`src/rtl/ext_shift_pipe.sv`:
```
// rtl/ext_shift_pipe.sv - sign/zero-extend, left-shift and truncate an immediate field through a DEPTH-stage valid/ready pipe
// Optional statistics counters are built when EXT_STATS_EN is defined.
module ext_shift_pipe #(
  parameter int IN_WIDTH  = 11,
  parameter int OUT_WIDTH = 16,
  parameter int SHAMT_W   = 2,
  parameter int DEPTH     = 2
) (
  input  logic                             clk,
  input  logic                             rst_n,
  input  logic                             in_valid,
  output logic                             in_ready,
  input  logic [IN_WIDTH-1:0]              in_data,
  input  logic [$clog2(IN_WIDTH+1)-1:0]    in_len,
  input  logic                             in_signed,
  input  logic [SHAMT_W-1:0]               in_shamt,
  output logic                             out_valid,
  input  logic                             out_ready,
  output logic [OUT_WIDTH-1:0]             out_data,
  output logic                             out_ovf
`ifdef EXT_STATS_EN
  ,
  output logic [15:0]                      stat_xfers,
  output logic [15:0]                      stat_ovf
`endif
);

  localparam int LEN_W = $clog2(IN_WIDTH + 1);
  localparam int TOP_W = (1 << SHAMT_W) - 1;
  localparam int EXT_W = OUT_WIDTH + TOP_W;
  localparam int PAD_W = (EXT_W > IN_WIDTH) ? EXT_W : IN_WIDTH;
  localparam logic [LEN_W-1:0] MAX_LEN = LEN_W'(IN_WIDTH);

  logic [LEN_W-1:0]     len_c;
  logic [PAD_W-1:0]     din_pad;
  logic                 sign_c;
  logic [EXT_W-1:0]     ext_c;
  logic [EXT_W-1:0]     shifted_c;
  logic [TOP_W-1:0]     top_c;
  logic                 ovf_c;

  assign din_pad = PAD_W'(in_data);

  // ext_c is wide enough that the largest shift never drops a bit before the overflow check
  always_comb begin
    len_c  = (in_len > MAX_LEN) ? MAX_LEN : in_len;
    sign_c = 1'b0;
    ext_c  = '0;
    for (int i = 0; i < IN_WIDTH; i++) begin
      if (i == int'(len_c) - 1) sign_c = din_pad[i];
    end
    sign_c = sign_c & in_signed;
    for (int i = 0; i < EXT_W; i++) begin
      if (i < int'(len_c)) ext_c[i] = din_pad[i];
      else                 ext_c[i] = sign_c;
    end
  end

  assign shifted_c = ext_c << in_shamt;
  assign top_c     = shifted_c[EXT_W-1:OUT_WIDTH];
  assign ovf_c     = in_signed ? (top_c != {TOP_W{shifted_c[OUT_WIDTH-1]}}) : (|top_c);

  logic [DEPTH-1:0]     v;
  logic [DEPTH-1:0]     o;
  logic [OUT_WIDTH-1:0] d [DEPTH];
  logic [DEPTH-1:0]     load;
  logic [DEPTH-1:0]     vin;
  logic [DEPTH-1:0]     oin;
  logic [OUT_WIDTH-1:0] din [DEPTH];

  // A stage may load when any stage at or after it has a hole, or the sink drains
  always_comb begin : advance
    logic room;
    room = out_ready;
    load = '0;
    for (int k = DEPTH - 1; k >= 0; k--) begin
      room    = room | ~v[k];
      load[k] = room;
    end
  end

  always_comb begin
    vin    = '0;
    oin    = '0;
    vin[0] = in_valid;
    oin[0] = ovf_c;
    din[0] = shifted_c[OUT_WIDTH-1:0];
    for (int k = 1; k < DEPTH; k++) begin
      vin[k] = v[k-1];
      oin[k] = o[k-1];
      din[k] = d[k-1];
    end
  end

  assign in_ready = load[0];

  always_ff @(posedge clk or negedge rst_n) begin
    if (!rst_n) begin
      v <= '0;
      o <= '0;
      for (int k = 0; k < DEPTH; k++) d[k] <= '0;
    end else begin
      for (int k = 0; k < DEPTH; k++) begin
        if (load[k]) begin
          v[k] <= vin[k];
          // payload only moves with a valid beat, so idle inputs never reach the registers
          if (vin[k]) begin
            d[k] <= din[k];
            o[k] <= oin[k];
          end
        end
      end
    end
  end

  assign out_valid = v[DEPTH-1];
  assign out_data  = d[DEPTH-1];
  assign out_ovf   = o[DEPTH-1];

`ifdef EXT_STATS_EN
  always_ff @(posedge clk or negedge rst_n) begin
    if (!rst_n) begin
      stat_xfers <= '0;
      stat_ovf   <= '0;
    end else if (out_valid && out_ready) begin
      if (stat_xfers != 16'hFFFF) stat_xfers <= stat_xfers + 16'd1;
      if (out_ovf && stat_ovf != 16'hFFFF) stat_ovf <= stat_ovf + 16'd1;
    end
  end
`endif

endmodule

```
`config.mk`:
```
export PLATFORM = ihp-sg13g2
export DESIGN_NAME = ext_shift_pipe
export DESIGN_NICKNAME = d
export VERILOG_FILES = /design/src/rtl/ext_shift_pipe.sv
export SDC_FILE = /design/constraint.sdc
export NUM_CORES = 1
export LEC_CHECK = 0
export ABC_AREA = 1
export ABC_CLOCK_PERIOD_IN_PS = 1100
export BUFFER_PORTS_ARGS = -buffer_cell sg13g2_buf_2
export CORE_ASPECT_RATIO = 0.8
export CORE_MARGIN = 30
export CORE_UTILIZATION = 45
export CTS_CLUSTER_DIAMETER = 200
export DETAILED_ROUTE_END_ITERATION = 12
export GPL_TIMING_DRIVEN = 0
export PLACE_DENSITY = 0.75
export SYNTH_ARGS = -nofsm -noshare
export SYNTH_HDL_FRONTEND = slang
export SYNTH_SLANG_ARGS = --single-unit
```
`constraint.sdc`:
```
create_clock -name clk -period 1.1 [get_ports clk]
set_input_delay 0.055 -clock clk [delete_from_list [all_inputs] [get_ports clk]]
set_output_delay 0.055 -clock clk [all_outputs]
set_load 0.02 [all_outputs]
```
# --- After elaboration in Yosys (flattened, before gate mapping) ---
# Index checks and enable logic that the tools add are counted.
totals:
  output_inout_bits: 19
  inputBits: 22
  elab_cells: 72
  reg_bits: 36
op_classes:
  n_lt_le_gt_ge: 16
  bitwise_logic: 5
  mux: 28
  n_addsub: 1
  shift: 1
  reduce_logical: 4
  eq_ne: 11
op_table:
  columns: ["operator", "n"]
  rows:
  - ["$logic_not 32->1", 1]
  - ["$lt 4x4->1 const A", 7]
  - ["$mux 1", 27]
  - ["$eq 4x5->1 const A", 4]
  - ["$shl 19x2->19", 1]
  - ["$lt 3x4->1 const A", 4]
  - ["$eq 5x5->1 const A", 3]
  - ["$eq 3x5->1 const A", 2]
  - ["$lt 1x4->1 const A", 2]
  - ["$lt 2x4->1 const A", 2]
  - ["$eq 2x5->1 const A", 1]
  - ["$sub 4x1->5 const B", 1]
  - ["$gt 4x4->1 const B", 1]
  - ["$mux 4", 1]
  - ["$reduce_and 2->1", 2]
  - ["$ne 3x3->1", 1]
  - ["$reduce_or 3->1", 1]
  - ["$not 1->1", 2]
  - ["$or 1x1->1", 2]
  - ["$and 1x1->1", 1]

# --- Depth between registers and ports, before layout ---
# Gate-level depths: netlist of the first run.
logic_depth:
  depth_word: 20
  mapped_depth: 14
  ltp_nobuf: 12

# --- Worst setup path after synthesis of the first run ---
# Ideal clock, no wire load.
synth_timing:
  path_type: "register -> register"
  from: "register v[1]"
  to: "register d (netlist bit out_data[15])"
  n_path_buf: 2
  t_required_ns: 0.978
  setup_time_ns: 0.122
  setup_slack_ns: 0.045
  stages_incl_launch_ff: 6
  arrival_ns: 0.933
  period_less_slack_ns: 1.055
  cell_sequence: "dfrbpq_1 > nand2b_1 > nand2_1 > buf_1 > buf_1 > mux2_1"
synth_between:
  elab_chain_len: 3
synth_lines:
  columns: ["element", "line_no", "source"]
  rows:
  - ["from (decl)", "63", "logic [DEPTH-1:0] v;"]
  - ["from (signal, indexed assignment)", "105", "v[k] <= vin[k];"]
  - ["$not 1->1", "77", "room = room | ~v[k];"]
  - ["$or 1x1->1", "77", null]
  - ["$reduce_and 2->1 (no source line)", null, null]
  - ["to (signal, indexed assignment)", "108", "d[k] <= din[k];"]
  - ["to (decl)", "65", "logic [OUT_WIDTH-1:0] d [DEPTH];"]
# Every way passes these cells.
# A chain may end at the register's enable or synchronous reset.

# --- Worst setup path in the final report of the first run ---
layout_timing:
  from: "input in_len[3]"
  to: "register d[23] (netlist name)"
layout_between:
  elab_chain_len: 18
  elab_cells_between_ends: 57
  classes_between: "1 x add/sub; 16 x order compare; 10 x eq/ne; 1 x shift; 27 x mux; 1 x bitwise; 1 x reduce/logical"
layout_lines:
  columns: ["element", "line_no", "source"]
  rows:
  - ["from (decl)", "14", "input logic [$clog2(IN_WIDTH+1)-1:0] in_len,"]
  - ["$gt 4x4->1", "46", "len_c = (in_len > MAX_LEN) ? MAX_LEN : in_len;"]
  - ["$mux 4 (*)", "46", null]
  - ["$sub 4x1->5", "50", "if (i == int'(len_c) - 1) sign_c = din_pad[i];"]
  - ["$logic_not 32->1", "50", null]
  - ["$mux 1 (11 in a row)", "50", null]
  - ["$and 1x1->1", "52", "sign_c = sign_c & in_signed;"]
  - ["$mux 1", "54", "if (i < int'(len_c)) ext_c[i] = din_pad[i];"]
  - ["$shl 19x2->19 (*)", "59", "assign shifted_c = ext_c << in_shamt;"]
# Every way passes the cells marked *; elsewhere a longest branch is shown, timed or not.

==> impl_metrics.prom, run 1 <==
# TYPE chip_impl_metric gauge
chip_impl_metric{name="num_rows",unit=""} 20
chip_impl_metric{name="detail_route.vias_per_cell",unit=""} 5.748
chip_impl_metric{name="worstPathRequired",unit="ns"} 1.19
chip_impl_metric{name="synthesis.instances",unit=""} 242
chip_impl_metric{name="drv_fanout",unit=""} 0
chip_impl_info{name="critical_path.reg2reg.startpoint",value="v[1]"} 1
chip_impl_metric{name="drt_first_pass_iters",unit=""} 5
chip_impl_metric{name="layout-area-overhead-vs-synth",unit="%"} 22.67
chip_impl_metric{name="critPathMaxFanout",unit=""} 8
chip_impl_metric{name="period_minus_slack",unit="ns"} 1.044
chip_impl_metric{name="detailroute.wirelength.metal4",unit="um"} 202
chip_impl_metric{name="tightest_slew",unit="ns"} 0.2217
chip_impl_metric{name="metal2_length",unit="mm"} 3.798
chip_impl_metric{name="finalMaxSlewViolations",unit=""} 0
chip_impl_metric{name="nWellTaps",unit=""} 0
chip_impl_metric{name="grt_start_max_net_pins",unit=""} 9
chip_impl_metric{name="ff2ff_setup_slack",unit="ns"} 0.08
chip_impl_metric{name="drt_drc",unit=""} 0
chip_impl_metric{name="synth-seq-area-share",unit="%"} 44.42
chip_impl_metric{name="total_via_count_after_detailed_routing",unit=""} 1822
chip_impl_metric{name="place_worst_setup_slack",unit="ns"} -0.5374
chip_impl_metric{name="detail_route.wirelength",unit="mm"} 7.482
chip_impl_metric{name="total_number_of_nets_in_the_final_design",unit=""} 341
chip_impl_metric{name="cts.reportedPaths.clkPinSlew",unit="ns"} 0.04
chip_impl_metric{name="antenna_violations_before_repair",unit=""} 0
chip_impl_metric{name="core_region_area",unit="um^2"} 7439
chip_impl_metric{name="placed_cell_area",unit="um^2"} 3983
chip_impl_metric{name="critical_path_depth",unit=""} 16
chip_impl_info{name="critPathLaunch",value="in_len[3]"} 1
chip_impl_metric{name="dr.first_iter.drc_count",unit=""} 98
chip_impl_metric{name="die-width",unit="um"} 159.0
chip_impl_info{name="cp-start-kind",value="input pin"} 1
chip_impl_metric{name="avgRoutedWirePerCell",unit="um"} 23.60
chip_impl_metric{name="setup_violations",unit=""} 0
chip_impl_metric{name="dr_wl_metal3",unit="mm"} 3.472
chip_impl_info{name="crit_end",value="d[23]"} 1
chip_impl_metric{name="numCtsBuffers",unit=""} 9
chip_impl_metric{name="crit_share_post_route",unit="%"} 94.88
chip_impl_metric{name="mappedNetlistArea",unit="um^2"} 3529
chip_impl_metric{name="max_freq",unit="GHz"} 0.9581
chip_impl_metric{name="hold_viol_final",unit=""} 0
chip_impl_metric{name="r2r.worst_path.cells",unit=""} 9
chip_impl_metric{name="worst_slew_margin_rel",unit="%"} 91.16
chip_impl_metric{name="grt-ovfl-total",unit=""} 0
chip_impl_metric{name="timing.critical_path.slowest_cell_delay",unit="ns"} 0.12
chip_impl_info{name="top_routing_layer_used",value="Metal5"} 1
chip_impl_metric{name="drtAntennaViolNets",unit=""} 0
chip_impl_metric{name="power-per-cell-area",unit="nW/um^2"} 751.0
chip_impl_metric{name="finish.instance_area",unit="um^2"} 4329
chip_impl_metric{name="syn-num-nets",unit=""} 264
chip_impl_metric{name="drive_above_1_share",unit="%"} 27.13
chip_impl_info{name="run_status",value="completed"} 1
chip_impl_metric{name="utilization",unit="%"} 58.20
chip_impl_metric{name="worstSkewPairLatency",unit="ns"} 0.21
chip_impl_metric{name="detailedPlacementHpwl",unit="mm"} 5.870
chip_impl_metric{name="synthesis.yosys.warnings",unit=""} 1
chip_impl_metric{name="number_of_top_level_pins",unit=""} 41
chip_impl_metric{name="global_route.usage.total",unit="%"} 4.653
chip_impl_info{name="setup.worst_path.class",value="input pin to flop"} 1
chip_impl_metric{name="dieArea",unit="um^2"} 22140
chip_impl_metric{name="clock_sinks",unit=""} 32
chip_impl_metric{name="num_antenna_cells",unit=""} 0
chip_impl_metric{name="start_util",unit="%"} 47.44
chip_impl_metric{name="global_route_wire_length_before_repair",unit="mm"} 11.94
chip_impl_metric{name="total_power",unit="W"} 0.003251
chip_impl_metric{name="max_cap_violations",unit=""} 0
chip_impl_metric{name="yosys.cell_types.count",unit=""} 25
chip_impl_metric{name="finClkSkew",unit="ns"} 0.004216
chip_impl_metric{name="post-route-worst-setup-slack",unit="ns"} 0.05628
chip_impl_metric{name="static_leakage",unit="nW"} 216.5
chip_impl_info{name="cp_cell_sequence",value="buf_16 -> buf_16 -> nand2_2 -> buf_8 -> nand2_2 -> nand2_2 -> nor2b_2 -> nor2_2 -> nand2_2 -> nor2_2 -> nand2_2 -> buf_8 -> nand3_1 -> nand3_1 -> nand3_1 -> nand3_1"} 1
chip_impl_info{name="crit_family",value="simple AND/OR/NAND/NOR gates"} 1
chip_impl_metric{name="arrival",unit="ns"} 1.14
chip_impl_metric{name="grt_pass1_vias",unit=""} 1911
chip_impl_metric{name="clock_tree.htree_level_count",unit=""} 3
chip_impl_info{name="worstSetupEndpointType",value="flop"} 1
chip_impl_metric{name="die_span_in_y",unit="um"} 139.2
chip_impl_info{name="crit-reg2reg-capture",value="d[20]"} 1
chip_impl_metric{name="port-buffer-count",unit=""} 38
chip_impl_info{name="rsz0062_at_grt",value="true"} 1
chip_impl_metric{name="hold_buffers",unit=""} 0
chip_impl_metric{name="postSynthAreaPerCell",unit="um^2"} 14.58
chip_impl_metric{name="cts.path.max_buffers",unit=""} 2
chip_impl_info{name="critPathSlowestCell",value="sg13g2_nand3_1"} 1
chip_impl_metric{name="place.gp.congestion",unit=""} 0.4975
chip_impl_info{name="critical-path-top-cell-by-count",value="sg13g2_nand2_2"} 1
chip_impl_info{name="cts_tree",value="built"} 1
chip_impl_metric{name="vdd.ir_drop.worst",unit="V"} 0.005546
chip_impl_info{name="ctsRootBufferMaster",value="sg13g2_buf_4"} 1
chip_impl_metric{name="whs",unit="ns"} 0.02655
chip_impl_info{name="hold_path_class",value="input pin to flop"} 1
chip_impl_metric{name="ys_ff_latch",unit=""} 32
chip_impl_metric{name="crit_path_buf_inv_count",unit=""} 4
[power breakdown]
group	internal, W	switching, W
Sequential	0.00188	0.0000721
Clock	0.000298	0.000259
Combinational	0.000360	0.000386
[cell usage in the layout, fill, tap and decap left out, drive strengths merged, types with 3 or more instances in the layout]
master    n
buf     102
nand3    66
nand2    47
dfrbpq   32
nor2     19
inv      14
mux2     13
a21oi     5
o21ai     4
nor2b     4
nand3b    3
[Yosys cell counts (all sizes together)]
| library cell | number | area, um^2 |
|---|---|---|
| nor2 | 19 | 159.7 |
| nand2 | 47 | 370.1 |
| nor2b | 4 | 43.55 |
| a22oi | 1 | 10.85 |
| tielo | 1 | 7.258 |
| nand4 | 2 | 21.77 |
| o21ai | 4 | 36.29 |
| dfrbpq | 32 | 1568 |
| nand3b | 3 | 38.10 |
| nor3 | 1 | 16.33 |
| mux2 | 13 | 235.9 |
| a21oi | 5 | 45.36 |
| nand3 | 66 | 598.8 |
| inv | 14 | 78.02 |
| a21o | 1 | 12.70 |
| nand2b | 2 | 18.14 |
| buf | 27 | 268.5 |
[state kept, by name, indices dropped and copies added (netlist names)]
signal	cells
v	2
d	15
out_data	15
[worst min-delay path: stages]
cell,delay [ns]
sg13g2_buf_2,0.05
sg13g2_inv_1,0.04
sg13g2_nand2_1,0.04
[through the flow]
step           std cells  setup TNS (ns)
4_1_cts              305               0
3_5_place_dp         295          -7.250
6_report             317               0
5_1_grt              317        -0.09918
2_1_floorplan        242               0
3_3_place_gp         280          -1.646
[cell type report]
| type | instances | area, um^2 |
|---|---|---|
| Sequential cell | 32 | 1568 |
| Timing Repair Buffer | 68 | 664.1 |
| Buffer | 25 | 237.7 |
| Tie cell | 1 | 7.258 |
| Multi-Input combinational cell | 168 | 1635 |
| Clock buffer | 9 | 130.6 |
| Inverter | 14 | 87.09 |
| Fill cell | 431 | 3110 |
[repair_timing]
action | 4_1_cts | 5_1_grt
gates resized for setup | 18 | 10
endpoints found under the setup margin | 21 | 16
setup buffers | 3 | 12
pin swaps | 8 | 22
[layer usage]
metal   vias up  GRT usage [%]
Metal1      971              -
Metal3       38          8.084
Metal5        -              0
Metal4        6        0.06047
Metal2      807          10.76
[cell families after synthesis]
| group | share of synthesized area, % |
|---|---|
| AOI/OAI and AO/OA | 2.981 |
| buffers and inverters | 9.820 |
| DFF | 44.42 |
| muxes | 6.684 |
| other | 0.2057 |
| and+or+nand+nor | 35.89 |
[worst min-delay path by stage]
| stage | startpoint | endpoint | slack [ns] | cells after the start |
|---|---|---|---|---|
| after floorplan | rst_n | d[16] | 0.15 | 0 |
| after global placement | in_valid | v[0] | 0.24 | 3 |
| after detailed placement | in_valid | v[0] | 0.25 | 3 |
| after CTS | in_valid | v[0] | 0.02 | 3 |
| after global routing | in_valid | v[0] | 0.02 | 3 |
| final | in_valid | v[0] | 0.03 | 3 |
No activity file was read; power rests on OpenSTA's default activity.
==> run 2: changes to the inputs <==
Settings changed: BUFFER_PORTS_ARGS -buffer_cell sg13g2_buf_2 to -buffer_cell sg13g2_buf_4, CORE_MARGIN 30 to 35.
==> impl_metrics.prom, run 2 (synthesis results as in run 1) <==
# TYPE chip_impl_metric gauge
chip_impl_metric{name="start_util",unit="%"} 47.21
chip_impl_info{name="cp_cell_sequence",value="buf_16 -> buf_16 -> buf_1 -> nor3_2 -> nand2_1 -> nand2_1 -> nor2_2 -> nor2_2 -> nand2_2 -> buf_8 -> nand3_1 -> nand3_1 -> nand3_1 -> nand3_1"} 1
chip_impl_info{name="crit_end",value="d[23]"} 1
chip_impl_metric{name="vdd.ir_drop.worst",unit="V"} 0.005231
chip_impl_metric{name="hold_viol_final",unit=""} 0
chip_impl_metric{name="crit_share_post_route",unit="%"} 97.29
chip_impl_metric{name="avgRoutedWirePerCell",unit="um"} 24.47
chip_impl_metric{name="cts.reportedPaths.clkPinSlew",unit="ns"} 0.04
chip_impl_metric{name="num_rows",unit=""} 20
chip_impl_metric{name="worstPathRequired",unit="ns"} 1.19
chip_impl_metric{name="drv_fanout",unit=""} 0
chip_impl_metric{name="drt_drc",unit=""} 0
chip_impl_info{name="run_status",value="completed"} 1
chip_impl_metric{name="clock_sinks",unit=""} 32
chip_impl_metric{name="placed_cell_area",unit="um^2"} 4189
chip_impl_metric{name="critPathMaxFanout",unit=""} 8
chip_impl_metric{name="die_span_in_y",unit="um"} 149.2
chip_impl_metric{name="tightest_slew",unit="ns"} 0.2306
chip_impl_metric{name="post-route-worst-setup-slack",unit="ns"} 0.02984
chip_impl_metric{name="global_route_wire_length_before_repair",unit="mm"} 12.00
chip_impl_metric{name="finalMaxSlewViolations",unit=""} 0
chip_impl_metric{name="max_freq",unit="GHz"} 0.9344
chip_impl_metric{name="grt_pass1_vias",unit=""} 1851
chip_impl_info{name="busiest_layer",value="Metal2"} 1
chip_impl_info{name="crit-reg2reg-capture",value="d[23]"} 1
chip_impl_metric{name="final_cells",unit=""} 318
chip_impl_metric{name="place_worst_setup_slack",unit="ns"} -0.5699
chip_impl_info{name="critPathSlowestCell",value="sg13g2_nor3_2"} 1
chip_impl_metric{name="drive_above_1_share",unit="%"} 28.62
chip_impl_info{name="final_common_cell",value="sg13g2_nand3_1"} 1
chip_impl_metric{name="static_leakage",unit="nW"} 211.4
chip_impl_metric{name="port-buffer-count",unit=""} 38
chip_impl_metric{name="nWellTaps",unit=""} 0
chip_impl_metric{name="grt_start_max_net_pins",unit=""} 9
chip_impl_metric{name="period_minus_slack",unit="ns"} 1.070
chip_impl_metric{name="core_region_area",unit="um^2"} 7475
chip_impl_info{name="critPathLaunch",value="in_len[3]"} 1
chip_impl_info{name="mostFrequentLayoutCells",value="sg13g2_nand3_1, sg13g2_buf_4, sg13g2_buf_1, sg13g2_nand2_1, sg13g2_dfrbpq_1"} 1
chip_impl_metric{name="r2r.worst_path.cells",unit=""} 9
chip_impl_metric{name="multi_input_area",unit="um^2"} 1651
chip_impl_metric{name="drtAntennaViolNets",unit=""} 0
chip_impl_metric{name="post-place-cells",unit=""} 295
chip_impl_metric{name="place.gp.congestion",unit=""} 0.4819
chip_impl_info{name="rsz0062_at_grt",value="true"} 1
chip_impl_metric{name="hold_buffers",unit=""} 0
chip_impl_info{name="critical-path-top-cell-by-count",value="sg13g2_nand3_1"} 1
chip_impl_info{name="critical_path.reg2reg.startpoint",value="v[0]"} 1
chip_impl_metric{name="cts.path.max_buffers",unit=""} 2
chip_impl_info{name="ctsRootBufferMaster",value="sg13g2_buf_4"} 1
chip_impl_info{name="crit_family",value="simple AND/OR/NAND/NOR gates"} 1
chip_impl_metric{name="finClkSkew",unit="ns"} 0.002994
chip_impl_metric{name="grt_use_metal3",unit="%"} 7.231
chip_impl_metric{name="power-per-cell-area",unit="nW/um^2"} 734.9
chip_impl_metric{name="num_antenna_cells",unit=""} 0
chip_impl_metric{name="layout-area-overhead-vs-synth",unit="%"} 29.10
chip_impl_metric{name="ff2ff_setup_slack",unit="ns"} 0.09
chip_impl_metric{name="clock_tree.htree_level_count",unit=""} 3
chip_impl_metric{name="numCtsBuffers",unit=""} 9
chip_impl_metric{name="global_route.usage.total",unit="%"} 4.239
chip_impl_metric{name="die-width",unit="um"} 169.0
chip_impl_metric{name="total_via_count_after_detailed_routing",unit=""} 1806
chip_impl_info{name="cts_tree",value="built"} 1
chip_impl_metric{name="detailedPlacementHpwl",unit="mm"} 6.248
chip_impl_metric{name="total_number_of_nets_in_the_final_design",unit=""} 342
chip_impl_metric{name="num-fill-cells",unit=""} 404
chip_impl_metric{name="dieArea",unit="um^2"} 25220
chip_impl_metric{name="setup_violations",unit=""} 0
chip_impl_metric{name="drt_first_pass_iters",unit=""} 4
chip_impl_info{name="worstSetupEndpointType",value="flop"} 1
chip_impl_metric{name="gr-usage-metal2",unit="%"} 10.03
chip_impl_metric{name="arrival",unit="ns"} 1.16
chip_impl_metric{name="worst_slew_margin_rel",unit="%"} 90.80
chip_impl_metric{name="grt-ovfl-total",unit=""} 0
chip_impl_metric{name="gr-usage-metal4",unit="%"} 0
chip_impl_info{name="setup.worst_path.class",value="input pin to flop"} 1
chip_impl_metric{name="detail_route.vias_per_cell",unit=""} 5.679
chip_impl_metric{name="sequential_cell_area",unit="um^2"} 1568
chip_impl_metric{name="critical_path_depth",unit=""} 14
chip_impl_metric{name="antenna_violations_before_repair",unit=""} 0
chip_impl_info{name="cp-start-kind",value="input pin"} 1
chip_impl_metric{name="timing.critical_path.slowest_cell_delay",unit="ns"} 0.11
chip_impl_metric{name="dr.first_iter.drc_count",unit=""} 122
chip_impl_metric{name="number_of_top_level_pins",unit=""} 41
chip_impl_metric{name="finish.instance_area",unit="um^2"} 4556
chip_impl_metric{name="detail_route.wirelength",unit="mm"} 7.782
chip_impl_info{name="hold_path_class",value="input pin to flop"} 1
chip_impl_metric{name="max_cap_violations",unit=""} 0
chip_impl_metric{name="worstSkewPairLatency",unit="ns"} 0.22
chip_impl_metric{name="crit_path_buf_inv_count",unit=""} 4
-- run 2: layout make-up --
cell class	count	area share, %
inverters	14	1.872
repair buffers	69	19.24
flip-flops and latches	32	34.41
clock buffers	9	2.867
plain buffers	25	5.217
multi-input cells	168	36.24
tie cells	1	0.1593
-- run 2: report_power, final --
group | switching [W] | internal, W
clock | 0.000263 | 0.000298
sequential | 0.0000718 | 0.00188
combinational | 0.000398 | 0.000442
-- run 2: repair_timing --
item / CTS / global route
gates resized for setup: 17 / 15
setup buffers: 4 / 12
pin swaps: 10 / 18
setup endpoints to repair: 21 / 17
hold endpoints to repair: 0 / 0
-- run 2: worst min-delay path by stage --
stage	cells after the start	slack [ns]	endpoint	from
after floorplan	0	0.15	d[16]	rst_n
after global placement	3	0.24	v[0]	in_valid
after detailed placement	3	0.25	v[0]	in_valid
after CTS	3	0.02	v[0]	in_valid
after global routing	3	0.01	d[29]	in_shamt[1]
final	3	0.02	v[0]	in_valid
-- run 2: per-layer routing --
metal / up-vias / wire length [um]
Metal5: - / 0
Metal4: 0 / 108
Metal3: 29 / 3505
Metal2: 794 / 4169
Metal1: 983 / -
-- run 2: worst reg2reg max path: cells and delay by family (launching register included) --
kind                   cells  stage delay (ns)
AND/OR/NAND/NOR            5             0.38
buffers and inverters      4             0.32
flip-flops                 1             0.18
-- run 2: metrics by stage --
step	TNS, ns	utilization (%)	hold slack (ns)	power (W)
6_report	0	60.95	0.02432	0.003348
2_1_floorplan	0	-	0.1520	0.002404
3_3_place_gp	-1.367	54.59	0.2447	0.002742
5_1_grt	-0.3163	60.95	0.01476	0.003503
4_1_cts	0	58.71	0.01698	0.003356
3_5_place_dp	-7.637	56.04	0.2522	0.002778
==> run 3: changes to the inputs <==
Settings changed: ABC_CLOCK_PERIOD_IN_PS 1100 to 1220.
Clock period 1.1 ns to 1.22 ns, I/O delays scaled along.
==> impl_metrics.prom, run 3 (synthesis results as in run 1) <==
# TYPE chip_impl_metric gauge
chip_impl_info{name="worstSetupEndpointType",value="flop"} 1
chip_impl_metric{name="max_freq",unit="GHz"} 0.8942
chip_impl_info{name="setup.worst_path.class",value="input pin to flop"} 1
chip_impl_metric{name="drt_drc",unit=""} 0
chip_impl_metric{name="timing.critical_path.slowest_cell_delay",unit="ns"} 0.08
chip_impl_metric{name="die_span_in_y",unit="um"} 149.2
chip_impl_info{name="crit_family",value="simple AND/OR/NAND/NOR gates"} 1
chip_impl_info{name="run_status",value="completed"} 1
chip_impl_metric{name="die-width",unit="um"} 169.0
chip_impl_metric{name="num-fill-cells",unit=""} 418
chip_impl_metric{name="nWellTaps",unit=""} 0
chip_impl_info{name="cp-start-kind",value="input pin"} 1
chip_impl_metric{name="worstPathRequired",unit="ns"} 1.32
chip_impl_metric{name="detail_route.wirelength",unit="mm"} 7.531
chip_impl_metric{name="core_region_area",unit="um^2"} 7475
chip_impl_metric{name="drtAntennaViolNets",unit=""} 0
chip_impl_metric{name="place_worst_setup_slack",unit="ns"} -0.4559
chip_impl_metric{name="vdd.ir_drop.worst",unit="V"} 0.004701
chip_impl_metric{name="num_antenna_cells",unit=""} 0
chip_impl_metric{name="global_route_wire_length_before_repair",unit="mm"} 11.89
chip_impl_metric{name="detailroute.wirelength.metal4",unit="um"} 131
chip_impl_info{name="ctsRootBufferMaster",value="sg13g2_buf_4"} 1
chip_impl_metric{name="port-buffer-count",unit=""} 38
chip_impl_metric{name="start_util",unit="%"} 47.21
chip_impl_info{name="critPathLaunch",value="in_len[3]"} 1
chip_impl_metric{name="grt-ovfl-total",unit=""} 0
chip_impl_metric{name="setup_violations",unit=""} 0
chip_impl_info{name="min_from",value="in_valid"} 1
chip_impl_metric{name="global_route.usage.total",unit="%"} 4.200
chip_impl_metric{name="grt_pass1_vias",unit=""} 1845
chip_impl_metric{name="num_rows",unit=""} 20
chip_impl_metric{name="cts.reportedPaths.clkPinSlew",unit="ns"} 0.04
chip_impl_metric{name="static_leakage",unit="nW"} 217.4
chip_impl_metric{name="worstSkewPairLatency",unit="ns"} 0.22
chip_impl_metric{name="place.gp.congestion",unit=""} 0.4819
chip_impl_metric{name="hold_viol_final",unit=""} 0
chip_impl_metric{name="drt_first_pass_iters",unit=""} 4
chip_impl_info{name="critical-path-top-cell-by-count",value="sg13g2_nand2_2"} 1
chip_impl_metric{name="multi_input_area",unit="um^2"} 1637
chip_impl_info{name="cp_cell_sequence",value="buf_16 -> buf_8 -> nand2_2 -> buf_8 -> nand2_2 -> nand2_2 -> nand2_2 -> nor2b_2 -> nor2_2 -> nor2_2 -> nand2_2 -> buf_8 -> buf_8 -> nand3_1 -> buf_1 -> nand3_1 -> nand3_1 -> nand3_1"} 1
chip_impl_info{name="cts_tree",value="built"} 1
chip_impl_metric{name="placed_cell_area",unit="um^2"} 4189
chip_impl_metric{name="power-per-cell-area",unit="nW/um^2"} 678.6
chip_impl_info{name="top_routing_layer_used",value="Metal4"} 1
chip_impl_metric{name="grt_start_max_net_pins",unit=""} 9
chip_impl_metric{name="detailedPlacementHpwl",unit="mm"} 6.248
chip_impl_metric{name="post-route-worst-setup-slack",unit="ns"} 0.1017
chip_impl_metric{name="clock_sinks",unit=""} 32
chip_impl_info{name="hold_path_class",value="input pin to flop"} 1
chip_impl_metric{name="detail_route.vias_per_cell",unit=""} 5.730
chip_impl_info{name="rsz0062_at_grt",value="false"} 1
chip_impl_metric{name="layout-area-overhead-vs-synth",unit="%"} 25.40
chip_impl_metric{name="critPathMaxFanout",unit=""} 8
chip_impl_metric{name="setup_tns",unit="ns"} 0
chip_impl_info{name="mostFrequentLayoutCells",value="sg13g2_nand3_1, sg13g2_buf_4, sg13g2_nand2_1, sg13g2_buf_1, sg13g2_dfrbpq_1"} 1
chip_impl_metric{name="max_cap_violations",unit=""} 0
chip_impl_info{name="critical_path.reg2reg.startpoint",value="v[1]"} 1
chip_impl_metric{name="number_of_top_level_pins",unit=""} 41
chip_impl_metric{name="drv_fanout",unit=""} 0
chip_impl_metric{name="finish.instance_area",unit="um^2"} 4425
chip_impl_metric{name="metal2_length",unit="mm"} 3.913
chip_impl_metric{name="finClkSkew",unit="ns"} 0.002658
chip_impl_metric{name="dr_wl_metal3",unit="mm"} 3.486
chip_impl_metric{name="finalMaxSlewViolations",unit=""} 0
chip_impl_metric{name="period_minus_slack",unit="ns"} 1.118
chip_impl_metric{name="dr.first_iter.drc_count",unit=""} 118
chip_impl_metric{name="clock_tree.htree_level_count",unit=""} 3
chip_impl_metric{name="crit_share_post_route",unit="%"} 91.66
chip_impl_metric{name="worst_slew_margin_rel",unit="%"} 90.89
chip_impl_metric{name="arrival",unit="ns"} 1.21
chip_impl_metric{name="antenna_violations_before_repair",unit=""} 0
chip_impl_info{name="critPathSlowestCell",value="sg13g2_buf_8"} 1
chip_impl_metric{name="dieArea",unit="um^2"} 25220
chip_impl_metric{name="avgRoutedWirePerCell",unit="um"} 24.53
chip_impl_metric{name="tightest_slew",unit="ns"} 0.2284
chip_impl_metric{name="numCtsBuffers",unit=""} 9
chip_impl_metric{name="crit_path_buf_inv_count",unit=""} 6
chip_impl_metric{name="drive_above_1_share",unit="%"} 27.69
chip_impl_metric{name="cts.path.max_buffers",unit=""} 2
chip_impl_info{name="final_common_cell",value="sg13g2_nand3_1"} 1
chip_impl_metric{name="sequential_cell_area",unit="um^2"} 1568
chip_impl_metric{name="total_via_count_after_detailed_routing",unit=""} 1759
chip_impl_metric{name="total_number_of_nets_in_the_final_design",unit=""} 331
[run 3: report_power, final]
group | total, W | switching, W | internal (W)
Sequential | 0.00175 | 0.0000639 | 0.00169
Combinational | 0.000744 | 0.000352 | 0.000391
Clock | 0.000505 | 0.000235 | 0.000269
Total | 0.00300 | 0.000652 | 0.00235
[run 3: per-layer routing]
layer	track usage (%)	vias to the layer above
Metal3	7.231	32
Metal1	-	954
Metal4	0	0
Metal5	0	-
Metal2	9.851	773
[run 3: final timing paths]
path,endpoint,slack [ns],cells past startpoint
max,d[22],0.10,18
min,v[0],0.03,3
max reg2reg,out_data[3],0.11,5
min reg2reg,out_data[1],0.29,2
max in group asynchronous,out_data[5],0.51,4
min in group asynchronous,out_data[1],0.16,2
[run 3: timing repair]
action	in CTS	in global routing
resized for setup	7	13
hold buffers	0	0
pin swaps	2	3
setup buffers	1	3
endpoints found under the setup margin	18	17
[run 3: through the flow]
| stage | hold slack, ns | cells | util [%] | total power (W) |
|---|---|---|---|---|
| 2_1_floorplan | 0.1580 | 242 | - | 0.002168 |
| 3_3_place_gp | 0.2507 | 280 | 54.59 | 0.002472 |
| 3_5_place_dp | 0.2582 | 295 | 56.04 | 0.002505 |
| 4_1_cts | 0.02298 | 304 | 58.13 | 0.003021 |
| 5_1_grt | 0.02114 | 307 | 59.20 | 0.003144 |
| 6_report | 0.03227 | 307 | 59.20 | 0.003003 |
[run 3: final cells by class]
| type | count | area share (%) |
|---|---|---|
| repair buffers | 57 | 16.81 |
| inverters | 14 | 1.763 |
| flip-flops and latches | 32 | 35.42 |
| plain buffers | 26 | 5.904 |
| clock buffers | 9 | 2.952 |
| multi-input cells | 168 | 36.98 |
| tie cells | 1 | 0.1640 |
[run 3: worst reg2reg max path: stages, from the launching register on]
cell and delay (ns):
sg13g2_dfrbpq_1 0.19, sg13g2_nand2b_1 0.12, sg13g2_nand2_2 0.15, sg13g2_buf_1 0.14
sg13g2_buf_1 0.20, sg13g2_mux2_1 0.21
